## src/rtl/rm_index_map_pkg.sv

```systemverilog
// rm_index_map_pkg -- shared types and constants for the random-modulo index map.
//   rm_seed_t  : placement seed / PRNG word
//   rm_state_t : reseed FSM states
//   RM_*_W     : default widths (16-bit seed, 64 sets, 20-bit tag)
package rm_index_map_pkg;

    localparam int RM_SEED_W = 16;
    localparam int RM_IDX_W  = 6;
    localparam int RM_TAG_W  = 20;

    typedef logic [RM_SEED_W-1:0] rm_seed_t;

    typedef enum logic [1:0] {
        IDLE,
        DRAIN,
        FLUSH,
        LATCH
    } rm_state_t;

endpackage

```

## src/rtl/rm_index_map_if.sv

```systemverilog
// rm_index_map_if -- lookup request / mapped-index response bundle.
//   req_valid/req_ready/req_tag/req_index : request handshake (master drives valid/tag/index)
//   resp_valid/resp_index                  : mapped index, no backpressure
// master = cache tag-lookup side, slave = rm_index_map.
interface rm_index_map_if #(
    parameter int IDX_W = rm_index_map_pkg::RM_IDX_W,
    parameter int TAG_W = rm_index_map_pkg::RM_TAG_W
);
    logic             req_valid;
    logic             req_ready;
    logic [TAG_W-1:0] req_tag;
    logic [IDX_W-1:0] req_index;
    logic             resp_valid;
    logic [IDX_W-1:0] resp_index;

    modport master (
        output req_valid, req_tag, req_index,
        input  req_ready, resp_valid, resp_index
    );

    modport slave (
        input  req_valid, req_tag, req_index,
        output req_ready, resp_valid, resp_index
    );
endinterface

```

## src/rtl/rm_index_map_hash.sv

```systemverilog
// rm_index_hash -- combinational tag/seed fold for the index map.
//   tag  : request tag
//   seed : active placement seed
//   key  : XOR mask applied after rotation (tag fold ^ seed low bits)
//   rot  : rotate amount, already reduced modulo IDX_W
// The fold bit positions assume a 20-bit tag and 6-bit index.
module rm_index_hash
    import rm_index_map_pkg::*;
#(
    parameter int SEED_W = RM_SEED_W,
    parameter int IDX_W  = RM_IDX_W,
    parameter int TAG_W  = RM_TAG_W,
    parameter int ROT_W  = $clog2(RM_IDX_W)
) (
    input  logic [TAG_W-1:0]  tag,
    input  logic [SEED_W-1:0] seed,
    output logic [IDX_W-1:0]  key,
    output logic [ROT_W-1:0]  rot
);
    logic [IDX_W-1:0] tf6;
    logic [7:0]       tf8;
    logic [7:0]       rot_raw;

    assign tf6 = tag[5:0] ^ tag[11:6] ^ tag[17:12] ^ {4'b0, tag[19:18]};
    assign tf8 = tag[7:0] ^ tag[15:8] ^ {4'b0, tag[19:16]};

    assign key     = tf6 ^ seed[IDX_W-1:0];
    assign rot_raw = tf8 ^ seed[SEED_W-1:SEED_W-8];
    // Non-power-of-two modulus; result is always < IDX_W so it fits ROT_W.
    assign rot     = ROT_W'(rot_raw % 8'(IDX_W));

    // Seed bits between the key slice and the rotate slice do not feed the hash.
    logic unused_seed_bits;
    assign unused_seed_bits = ^seed[SEED_W-9:IDX_W];

endmodule

```

## src/rtl/rm_index_map.sv

```systemverilog
// rm_index_map -- consumer of the L1 random-modulo PRNG stream.
// Maps (tag, set index) to a randomized set index through a 2-stage pipeline
// and runs the reseed sequence IDLE -> DRAIN -> FLUSH -> LATCH.
//   clk, reset  : clock, asynchronous active-high reset
//   rand_i      : free-running PRNG word, latched as the new seed in LATCH
//   bus         : request/response bundle (slave side)
//   reseed_req  : pulse, start a reseed (only honoured in IDLE)
//   flush_req   : level, asks the cache to invalidate all lines
//   flush_done  : pulse, flush complete (only honoured in FLUSH)
//   reseed_done : pulse, new seed active
// Optional: RM_SEED_PARITY_EN adds a stored seed parity bit and a sticky
// seed_par_err output that keeps forcing reseeds while set.
module rm_index_map
    import rm_index_map_pkg::*;
#(
    parameter int                SEED_W     = RM_SEED_W,
    parameter int                IDX_W      = RM_IDX_W,
    parameter int                TAG_W      = RM_TAG_W,
    parameter logic [SEED_W-1:0] SEED_RESET = '0
) (
    input  logic              clk,
    input  logic              reset,
    input  logic [SEED_W-1:0] rand_i,
    rm_index_map_if.slave     bus,
    input  logic              reseed_req,
    output logic              flush_req,
    input  logic              flush_done,
    output logic              reseed_done
`ifdef RM_SEED_PARITY_EN
    ,
    output logic              seed_par_err
`endif
);
    localparam int ROT_W  = $clog2(IDX_W);
    localparam int STAGES = 2;

    rm_state_t         state_q, state_d;
    logic [SEED_W-1:0] seed_q;
    logic              accept;
    logic              reseed_go;

    logic [STAGES:1]   vld_pipe;
    logic [IDX_W-1:0]  h_key, s1_key, s1_index, resp_index_q;
    logic [ROT_W-1:0]  h_rot, s1_rot;

    function automatic logic [IDX_W-1:0] rotl(input logic [IDX_W-1:0] v,
                                              input logic [ROT_W-1:0] r);
        logic [2*IDX_W-1:0] dbl;
        dbl = {v, v} << r;
        return dbl[2*IDX_W-1:IDX_W];
    endfunction

    // ---------------- seed parity (optional) ----------------
`ifdef RM_SEED_PARITY_EN
    logic par_q, par_err_q;

    always_ff @(posedge clk or posedge reset) begin
        if (reset) begin
            par_q     <= ^SEED_RESET;
            par_err_q <= 1'b0;
        end else begin
            if (state_q == LATCH)
                par_q <= ^rand_i;
            // Sticky: a corrupted seed keeps forcing reseeds until reset.
            if ((^seed_q) != par_q)
                par_err_q <= 1'b1;
        end
    end

    assign seed_par_err = par_err_q;
    assign reseed_go    = reseed_req | par_err_q;
`else
    assign reseed_go    = reseed_req;
`endif

    // ---------------- FSM: state register ----------------
    always_ff @(posedge clk or posedge reset) begin
        if (reset) state_q <= IDLE;
        else       state_q <= state_d;
    end

    // ---------------- FSM: next state ----------------
    always_comb begin
        state_d = state_q;
        case (state_q)
            IDLE:    if (reseed_go)       state_d = DRAIN;
            DRAIN:   if (vld_pipe == '0)  state_d = FLUSH;
            FLUSH:   if (flush_done)      state_d = LATCH;
            LATCH:                        state_d = IDLE;
            default:                      state_d = IDLE;
        endcase
    end

    // ---------------- FSM: outputs ----------------
    always_comb begin
        bus.req_ready = 1'b0;
        flush_req     = 1'b0;
        reseed_done   = 1'b0;
        case (state_q)
            IDLE:    bus.req_ready = 1'b1;
            FLUSH:   flush_req     = 1'b1;
            LATCH:   reseed_done   = 1'b1;
            default: ;
        endcase
    end

    // Seed only moves in LATCH, after the pipeline has drained, so every
    // in-flight request is mapped with a single seed.
    always_ff @(posedge clk or posedge reset) begin
        if (reset)                  seed_q <= SEED_RESET;
        else if (state_q == LATCH)  seed_q <= rand_i;
    end

    // ---------------- pipeline ----------------
    assign accept = bus.req_valid & bus.req_ready;

    rm_index_hash #(
        .SEED_W (SEED_W),
        .IDX_W  (IDX_W),
        .TAG_W  (TAG_W),
        .ROT_W  (ROT_W)
    ) u_hash (
        .tag  (bus.req_tag),
        .seed (seed_q),
        .key  (h_key),
        .rot  (h_rot)
    );

    always_ff @(posedge clk or posedge reset) begin
        if (reset) begin
            vld_pipe     <= '0;
            s1_index     <= '0;
            s1_key       <= '0;
            s1_rot       <= '0;
            resp_index_q <= '0;
        end else begin
            vld_pipe <= {vld_pipe[STAGES-1:1], accept};
            if (accept) begin
                s1_index <= bus.req_index;
                s1_key   <= h_key;
                s1_rot   <= h_rot;
            end
            if (vld_pipe[1])
                resp_index_q <= rotl(s1_index, s1_rot) ^ s1_key;
        end
    end

    assign bus.resp_valid = vld_pipe[STAGES];
    assign bus.resp_index = resp_index_q;

endmodule

```

## src/flat_wrapper.sv

```systemverilog
// flat-port wrapper written by rule: the top's interface ports become plain ports
module rm_index_map_flat import rm_index_map_pkg::*;
#(
    parameter int                SEED_W     = RM_SEED_W,
    parameter int                IDX_W      = RM_IDX_W,
    parameter int                TAG_W      = RM_TAG_W,
    parameter logic [SEED_W-1:0] SEED_RESET = '0
)
  (clk, reset, rand_i, reseed_req, flush_req, flush_done, reseed_done, bus_req_valid, bus_req_tag, bus_req_index, bus_req_ready, bus_resp_valid, bus_resp_index);
  rm_index_map_if #(.IDX_W(IDX_W), .TAG_W(TAG_W)) bus_i ();
  input  logic clk;
  input  logic reset;
  input  logic [SEED_W-1:0] rand_i;
  input  logic reseed_req;
  output logic flush_req;
  input  logic flush_done;
  output logic reseed_done;
  input wire logic [$bits(bus_i.req_valid)-1:0] bus_req_valid;
  input wire logic [$bits(bus_i.req_tag)-1:0] bus_req_tag;
  input wire logic [$bits(bus_i.req_index)-1:0] bus_req_index;
  output wire logic [$bits(bus_i.req_ready)-1:0] bus_req_ready;
  output wire logic [$bits(bus_i.resp_valid)-1:0] bus_resp_valid;
  output wire logic [$bits(bus_i.resp_index)-1:0] bus_resp_index;
  assign bus_i.req_valid = bus_req_valid;
  assign bus_i.req_tag = bus_req_tag;
  assign bus_i.req_index = bus_req_index;
  assign bus_req_ready = bus_i.req_ready;
  assign bus_resp_valid = bus_i.resp_valid;
  assign bus_resp_index = bus_i.resp_index;
  rm_index_map #(.SEED_W(SEED_W), .IDX_W(IDX_W), .TAG_W(TAG_W), .SEED_RESET(SEED_RESET)) u_core (.clk(clk), .reset(reset), .rand_i(rand_i), .bus(bus_i), .reseed_req(reseed_req), .flush_req(flush_req), .flush_done(flush_done), .reseed_done(reseed_done));
endmodule
```

## config.mk

```make
export PLATFORM = asap7
export DESIGN_NAME = rm_index_map_flat
export DESIGN_NICKNAME = d
export VERILOG_FILES = /design/src/rtl/rm_index_map_pkg.sv /design/src/rtl/rm_index_map_if.sv /design/src/rtl/rm_index_map_hash.sv /design/src/rtl/rm_index_map.sv /design/src/flat_wrapper.sv
export SDC_FILE = /design/constraint.sdc
export NUM_CORES = 1
export LEC_CHECK = 0
export ABC_CLOCK_PERIOD_IN_PS = 309
export BUFFER_PORTS_ARGS = -buffer_cell BUFx2_ASAP7_75t_R
export CORE_UTILIZATION = 55
export CORNER = BC
export DETAILED_ROUTE_END_ITERATION = 7
export PLACE_DENSITY = 0.78
export SLEW_MARGIN = 15
export SYNTH_ARGS = -nofsm -noshare
export SYNTH_HDL_FRONTEND = slang
export SYNTH_HIERARCHICAL = 1
export SYNTH_MINIMUM_KEEP_SIZE = 0
export SYNTH_SLANG_ARGS = --single-unit
```

## constraint.sdc

```tcl
# times in ps, capacitances in fF
create_clock -name clk -period 309 [get_ports clk]
set_input_delay 61.8 -clock clk [delete_from_list [all_inputs] [get_ports clk]]
set_output_delay 61.8 -clock clk [all_outputs]
set_load 1 [all_outputs]
```

; ---- Word-level counts from Yosys, hierarchy flattened
; Index checks and enable logic that the tools add are counted.
; Widths: inputs -> output; s select.
[totals]
mem_bits_rw = 0
wordCells = 34
output_inout_bits = 10
in_bits = 47
regBits = 41
n_memories = 0
romBits = 0
latchBits = 0
[op_classes]
mul = 0
div = 1
mux = 7
n_lt_le_gt_ge = 0
reduce_logical = 3
n_shift = 1
addsub = 0
n_bitwise = 9
n_eq_ne = 6
[op_table]
columns = operator, count
row1 = $xor 6x6->6, 4
row2 = $xor 8x8->8, 2
row3 = $shl 12x3->12, 1
row4 = $mod 8x3->8 const B, 1
row5 = $pmux 2 s4, 1
row6 = $xor 8x4->8, 1
row7 = $mux 2, 3
row8 = $xor 6x2->6, 1
row9 = $eq 2x2->1 const B, 2
row10 = $logic_not 2->1, 2
row11 = $ne 2x2->1 const B, 2
row12 = $mux 1, 3
row13 = $reduce_and 3->1, 1
row14 = $eq 2x1->1 const B, 1
row15 = $ne 2x1->1 const B, 1
row16 = $and 1x1->1, 1

; ---- Longest topological paths before layout
; Gate-level depths: netlist of run 1.
[logic_depth]
word_depth = 4
mapped_depth = 9
mapped_depth_nobuf = 9

; ---- By module
; The synthesis of run 1 kept the hierarchy.
[modules_own_cells]
columns = mod, seq_area_each_um2, area_each_um2, cells_per_inst, instances
row1 = rm_index_map, 15.542, 31.099, 218, 1
row2 = rm_index_hash, 0.000, 11.504, 83, 1

; ---- Worst setup path before layout of run 1
; No wires, ideal clock.
[synth_timing]
path_kind = input port to flip-flop
from = in bus_req_tag[7]
to = reg u_core.s1_rot[1]
slack_ps = 63.5
path_stages = 8
t_arrival_ps = 240.3
path_buffers = 0
t_required_ps = 303.8
setup_time_ps = 5.2
cell_sequence = XNOR2x1 XOR2x2 OR3x1 AO21x1 AND2x2 OA211x2 OR4x1 OA21x2
[synth_between]
elab_chain_len = 4
[synth_rtl]
columns = item, line
row1 = start: declaration, flat_wrapper.sv:19  ; input wire logic [$bits(bus_i.req_tag)-1:0] bus_req_tag;
row2 = $xor 8x8->8, rm_index_map_hash.sv:25  ; assign tf8 = tag[7:0] ^ tag[15:8] ^ {4'b0, tag[19:16]};
row3 = $xor 8x4->8, rm_index_map_hash.sv:25
row4 = $xor 8x8->8, rm_index_map_hash.sv:28  ; assign rot_raw = tf8 ^ seed[SEED_W-1:SEED_W-8];
row5 = $mod 8x3->8, rm_index_map_hash.sv:30  ; assign rot = ROT_W'(rot_raw % 8'(IDX_W));
row6 = named net u_core.h_rot[1], rm_index_map.sv:44  ; logic [ROT_W-1:0] h_rot, s1_rot;
row7 = end signal: assignment, rm_index_map.sv:141  ; s1_rot <= h_rot;
row8 = end: declaration, rm_index_map.sv:44
; The timed path passes the listed nets, and every way through them passes these cells.
; A chain may end at the register's enable or synchronous reset.

; ---- Final worst setup path of run 1
[layout_timing]
from = reg u_core.seed_q[14]
to = reg u_core.s1_rot[1]
[layout_between]
elab_chain_len = 2
[layout_rtl]
columns = item, line
row1 = start: declaration, rm_index_map.sv:38  ; logic [SEED_W-1:0] seed_q;
row2 = start signal: assignment, rm_index_map.sv:111  ; else if (state_q == LATCH) seed_q <= rand_i;
row3 = $xor 8x8->8, rm_index_map_hash.sv:28
row4 = $mod 8x3->8, rm_index_map_hash.sv:30
row5 = named net u_core.h_rot[1], rm_index_map.sv:44
; The timed path passes the listed nets, and every way through them passes these cells.

==> summary.txt, run 1 <==
Global route
  – Total GRT Usage: 0.0817
  – Vias in the first global route: 2,680
  – Largest net degree at the start of global routing: 40
  – GRT overflow: 0
  – First-pass GRT wire length: 1.19 mm

Floorplanning
  – Initial core utilization: 0.572
  – Core Area: 72.3 sq um
  – Die Y: 10.7 um
  – Die area: 114 sq um
  – I/O pin cnt: 57
  – Num rows: 31
  – Die width: 10.7 um

STA
  – Hold Violations, Final: 0
  – Final worst slack: 59.6 ps
  – Normalized max-slew margin: 0.648
  – Unrepaired setup endpoints after global routing: false
  – Fmax: 4.01 GHz
  – Slew Viols, Final: 0
  – Worst-margin pin slew: 112 ps
  – Period utilisation layout: 0.807
  – Fin crit period: 249 ps
  – Final setup violation count: 0
  – Setup Skew: 3.78 ps
  – Total Neg Setup Slack: 0 ps

Pwr
  – Design Power: 1.53 mW
  – Leak: 26.3 nW
  – PD cells: 31,400 mW/mm^2
  – Max IR drop VDD: 6.45 mV

Critical path
  – Crit-path max FO: 5
  – Worst Setup Start Kind: flop
  – Reg-to-Reg Start: u_core/seed_q[14]
  – Critical path class: reg2reg
  – Critical Path End Type: flop
  – CP Data Arrival Time: 286 ps
  – CP required: 345 ps
  – Crit. Startpoint: u_core/seed_q[14]

Run
  – Maxcap violations: 0

Cells and area
  – Fin area: 48.8 sq um
  – Final cell count without fillers: 448
  – Diodes inserted: 0
  – Final Net Count: 432
  – Share of layout cells above drive strength 1: 0.438
  – Fill cells: 417
  – Layout Area Growth over Synthesis: 18.0%

Clocking
  – H-tree levels: 2
  – TritonCTS Buffers: 5
  – CTS tree: done
  – Cts hold-fix bufs: 0
  – Clock tree root buffer cell: BUFx2
  – Postcts setup bufs: 0
  – # resized after CTS: 0
  – CTS sink cnt: 39
  – Later-pin clock latency in the skew report: 40 ps
  – Max clock buf depth: 2
  – Clock transition at the registers of the reported paths: 29 ps

Worst hold path
  – Hold path start: flush_done
  – HP Class: in2reg

Route
  – Final wirelength: 731 um
  – Antenna viol nets, final: 0
  – DR iter-0 viols: 41
  – Drt wl/cell: 1.63 um
  – Via count: 2,847
  – DR vias/cell: 6.35
  – Drt drc: 0
  – Pre-Repair DR Iteration Count: 4

Run status
  – Outcome: completed

Place
  – Inst Count DP: 440
  – Port buffer count: 54
  – Area post-placement: 48.1 sq um
  – Gp weighted congestion: 0.583
  – Hpwl dp: 577 um
  – DP Worst Slack: 41.0 ps

Synth
  – Area of the mapped netlist: 41.4 sq um
  – Post-Syn Instances: 293
  – Ys Warns: 34
  – Mapped Avg Cell Area: 0.141 sq um
worst max-delay path: stages, from the launching register on:
cell and delay [ps]:
DFFASRHQNx1 43, INVx1 13, XNOR2x1 20, XNOR2x1 24, XNOR2x2 29, AOI211x1 27
OA21x2 25, OA211x2 21, OR4x1 24, OA21x2 17
power by group:
group	switching (mW)	leakage [nW]	internal, mW
combinational	0.462	21.0	0.546
sequential	0.0703	4.74	0.339
clock	0.0668	0.554	0.0501
total	0.599	26.3	0.934
layer usage:
layer | share of wire | GRT usage | wire length (um) | vias up
M5 | 0.034 | 0.0203 | 25 | 0
M6 | 0 | 0 | 0 | 0
M2 | 0.35 | 0.171 | 256 | 1505
M4 | 0.11 | 0.0343 | 82 | 28
M3 | 0.50 | 0.173 | 368 | 185
M1 | - | - | - | 1129
M7 | 0 | 0 | 0 | -
path summary, 6_finish.rpt:
path / endpoint / slack (ps) / cells after the start
worst min-delay path: u_core/state_q[0] / 32 / 2
min in group asynchronous: u_core/bus.resp_index[0] / 44 / 3
max in group asynchronous: u_core/s1_index[2] / 239 / 3
worst min register to register: u_core/bus.resp_index[4] / 47 / 1
worst max register to register: u_core/s1_rot[1] / 60 / 9
worst max-delay path: u_core/s1_rot[1] / 60 / 9
area by class of cell:
class	instances	area (sq um)	share of cell area
Multi-Input combinational cell	203	23.8	0.487
Sequential cell	39	14.8	0.303
Timing Repair Buffer	58	4.29	0.0878
Tap cell	62	1.81	0.0370
Inverter	39	1.71	0.0349
Tie cell	39	1.71	0.0349
Clock buffer	7	0.671	0.0137
Clock inverter	1	0.0875	0.00179
sequential cells by signal, summed over array words and instances, names as in the netlist:
| name | flops |
|---|---|
| u_core/seed_q | 14 |
| u_core/s1_rot | 3 |
| u_core/bus.resp_index | 6 |
| u_core/s1_index | 6 |
| u_core/s1_key | 6 |
| u_core/state_q | 2 |
| u_core/vld_pipe | 2 |
placed cells by master (no fill, tap or decap), types with 11 or more instances in the layout:
master       count
AO21x1          15
AO22x1          11
BUFx2           60
DFFASRHQNx1     39
INVx1           39
NAND2x1         15
OA21x2          38
OR3x1           18
TIEHIx1         39
XNOR2x2         29
XOR2x2          11
through the flow:
| stage | utilization | hold slack [ps] |
|---|---|---|
| 6_report | 0.675 | 31.5 |
| 5_1_grt | 0.675 | 28.9 |
| 4_1_cts | 0.675 | 31.0 |
| 3_5_place_dp | 0.665 | 45.5 |
| 3_3_place_gp | 0.665 | 45.1 |
| 2_1_floorplan | - | 43.2 |
(Power assumes the default switching activity.)
==> run 2: changes to the inputs <==
- ABC_AREA: not set -> 1
- ABC_CLOCK_PERIOD_IN_PS: 309 -> 230
- PLACE_DENSITY: 0.78 -> 0.77
- clock period: 309 -> 230 ps (I/O delays scaled with it)
==> summary.txt, run 2 <==
Route
  – DR vias/cell: 5.68
  – DR iter-0 viols: 44
  – Pre-Repair DR Iteration Count: 3
  – Drt wl/cell: 1.37 um
  – Antenna viol nets, final: 0
  – Drt drc: 0
  – Final wirelength: 724 um
  – Via count: 3,005

Place
  – Port buffer count: 54
  – Gp weighted congestion: 0.577
  – Hpwl dp: 621 um

Cells and area
  – Most common cell after layout, fill and taps aside: BUFx2
  – Most frequent cells in the layout: BUFx2 (59), INVx1 (43), NOR2x1 (42)
  – Layout Area Growth over Synthesis: 22.4%
  – Final Net Count: 509
  – Diodes inserted: 0
  – Sequential cell area: 14.8 sq um
  – Multi-input gate area: 27.7 sq um
  – Share of layout cells above drive strength 1: 0.361
  – Number of flip-flops in the largest register: 14
  – Most flops, register: u_core/seed_q
  – Fill cells: 442

STA
  – Slew Viols, Final: 0
  – Normalized max-slew margin: 0.711
  – Hold Violations, Final: 0
  – Worst-margin pin slew: 92.5 ps
  – Period utilisation layout: 1.19
  – Unrepaired setup endpoints after global routing: true
  – Final setup violation count: 2
  – Total Neg Setup Slack: -84.7 ps
  – Fin crit period: 273 ps
  – Setup Skew: 4.10 ps
  – Final worst slack: -43.0 ps
  – Fmax: 3.66 GHz

Clocking
  – Cts hold-fix bufs: 0
  – TritonCTS Buffers: 5
  – Max clock buf depth: 2
  – Clock transition at the registers of the reported paths: 30 ps
  – Clock tree root buffer cell: BUFx2
  – Later-pin clock latency in the skew report: 40 ps
  – CTS sink cnt: 39
  – # resized after CTS: 0
  – H-tree levels: 2
  – CTS tree: done

Global route
  – Largest net degree at the start of global routing: 40
  – Total GRT Usage: 0.0792
  – Vias in the first global route: 3,161
  – First-pass GRT wire length: 1.31 mm
  – GRT overflow: 0

Critical path
  – CP required: 257 ps
  – CP Data Arrival Time: 300 ps
  – Worst Setup Start Kind: flop
  – Critical path class: reg2reg
  – Critical Path End Type: flop
  – Crit-path max FO: 3

Synth
  – Ys Warns: 34
  – Area of the mapped netlist: 45.9 sq um
  – Mapped Avg Cell Area: 0.136 sq um
  – Post-Syn Instances: 337

Floorplanning
  – Num rows: 33
  – Initial core utilization: 0.567
  – Die area: 124 sq um
  – Core Area: 80.8 sq um
  – Die width: 11.1 um
  – I/O pin cnt: 57
  – Die Y: 11.1 um

Pwr
  – Max IR drop VDD: 13.2 mV
  – Leak: 30.4 nW
  – PD cells: 44,000 mW/mm^2
  – Design Power: 2.47 mW

Run status
  – Failing checks: negative setup slack
  – Outcome: complete, but fails checks

Worst hold path
  – HP Class: in2reg

Run
  – Maxcap violations: 0
==> run 2: report_power, final <==
| part | internal, mW | leakage (nW) | switching [mW] | total (mW) |
|---|---|---|---|---|
| Clock | 0.0376 | 0.381 | 0.0948 | 0.132 |
| Combinational | 0.806 | 25.6 | 0.982 | 1.79 |
| Sequential | 0.430 | 4.47 | 0.119 | 0.549 |
==> run 2: critical path: stages, from the launching register on <==
cell,delay (ps)
DFFASRHQNx1,46
INVx1,12
XOR2x1,20
XOR2x2,32
NOR2x2,13
BUFx3,16
OAI21x1,14
NAND2x2,11
NAND3x1,18
OAI21x1,19
NAND3x1,22
AOI21x1,11
AOI21x1,10
AO21x1,13
==> run 2: cell type report <==
class,count,area share
inverter,50,0.0410
timing repair buffer,90,0.127
multi-input combinational,237,0.493
clock buffer,5,0.00649
clock inverter,3,0.00415
tie,39,0.0304
sequential,39,0.263
tap,66,0.0343
==> run 2: what timing repair did <==
item	CTS	global route
pin swaps	2	0
endpoints found under the setup margin	2	2
setup buffers	1	2
==> run 2: layer usage <==
| metal | vias to the layer above | global-route usage | wire length [um] |
|---|---|---|---|
| M7 | - | 0 | 0 |
| M6 | 0 | 0 | 0 |
| M5 | 0 | 0.0183 | 21 |
| M4 | 26 | 0.0340 | 62 |
| M3 | 135 | 0.170 | 372 |
| M2 | 1575 | 0.162 | 267 |
| M1 | 1269 | - | - |
==> run 2: final timing paths <==
| kind | slack (ps) | start | end | cells past startpoint |
|---|---|---|---|---|
| worst max-delay path | -43 | u_core/seed_q[14] | u_core/s1_rot[2] | 13 |
| worst min register to register | 42 | u_core/vld_pipe[1] | u_core/vld_pipe[2] | 1 |
| max in group asynchronous | 175 | reset | u_core/s1_index[4] | 3 |
| min in group asynchronous | 25 | reset | u_core/seed_q[2] | 3 |
| worst max register to register | -43 | u_core/seed_q[14] | u_core/s1_rot[2] | 13 |
| worst min-delay path | 14 | rand_i[2] | u_core/seed_q[2] | 2 |
==> run 2: through the flow <==
stage | area [sq um] | worst slack (ps) | hold slack (ps) | cells | utilization
final | 56.1 | -43.0 | 14.4 | 529 | 0.695
after global routing | 56.1 | -55.5 | 11.4 | 529 | 0.695
after CTS | 56.0 | -43.3 | 13.8 | 527 | 0.692
after detailed placement | 55.3 | -48.3 | 41.7 | 518 | 0.684
after global placement | 55.3 | -44.0 | 40.6 | 518 | 0.684
after floorplan | 47.5 | -35.8 | 41.6 | 375 | -
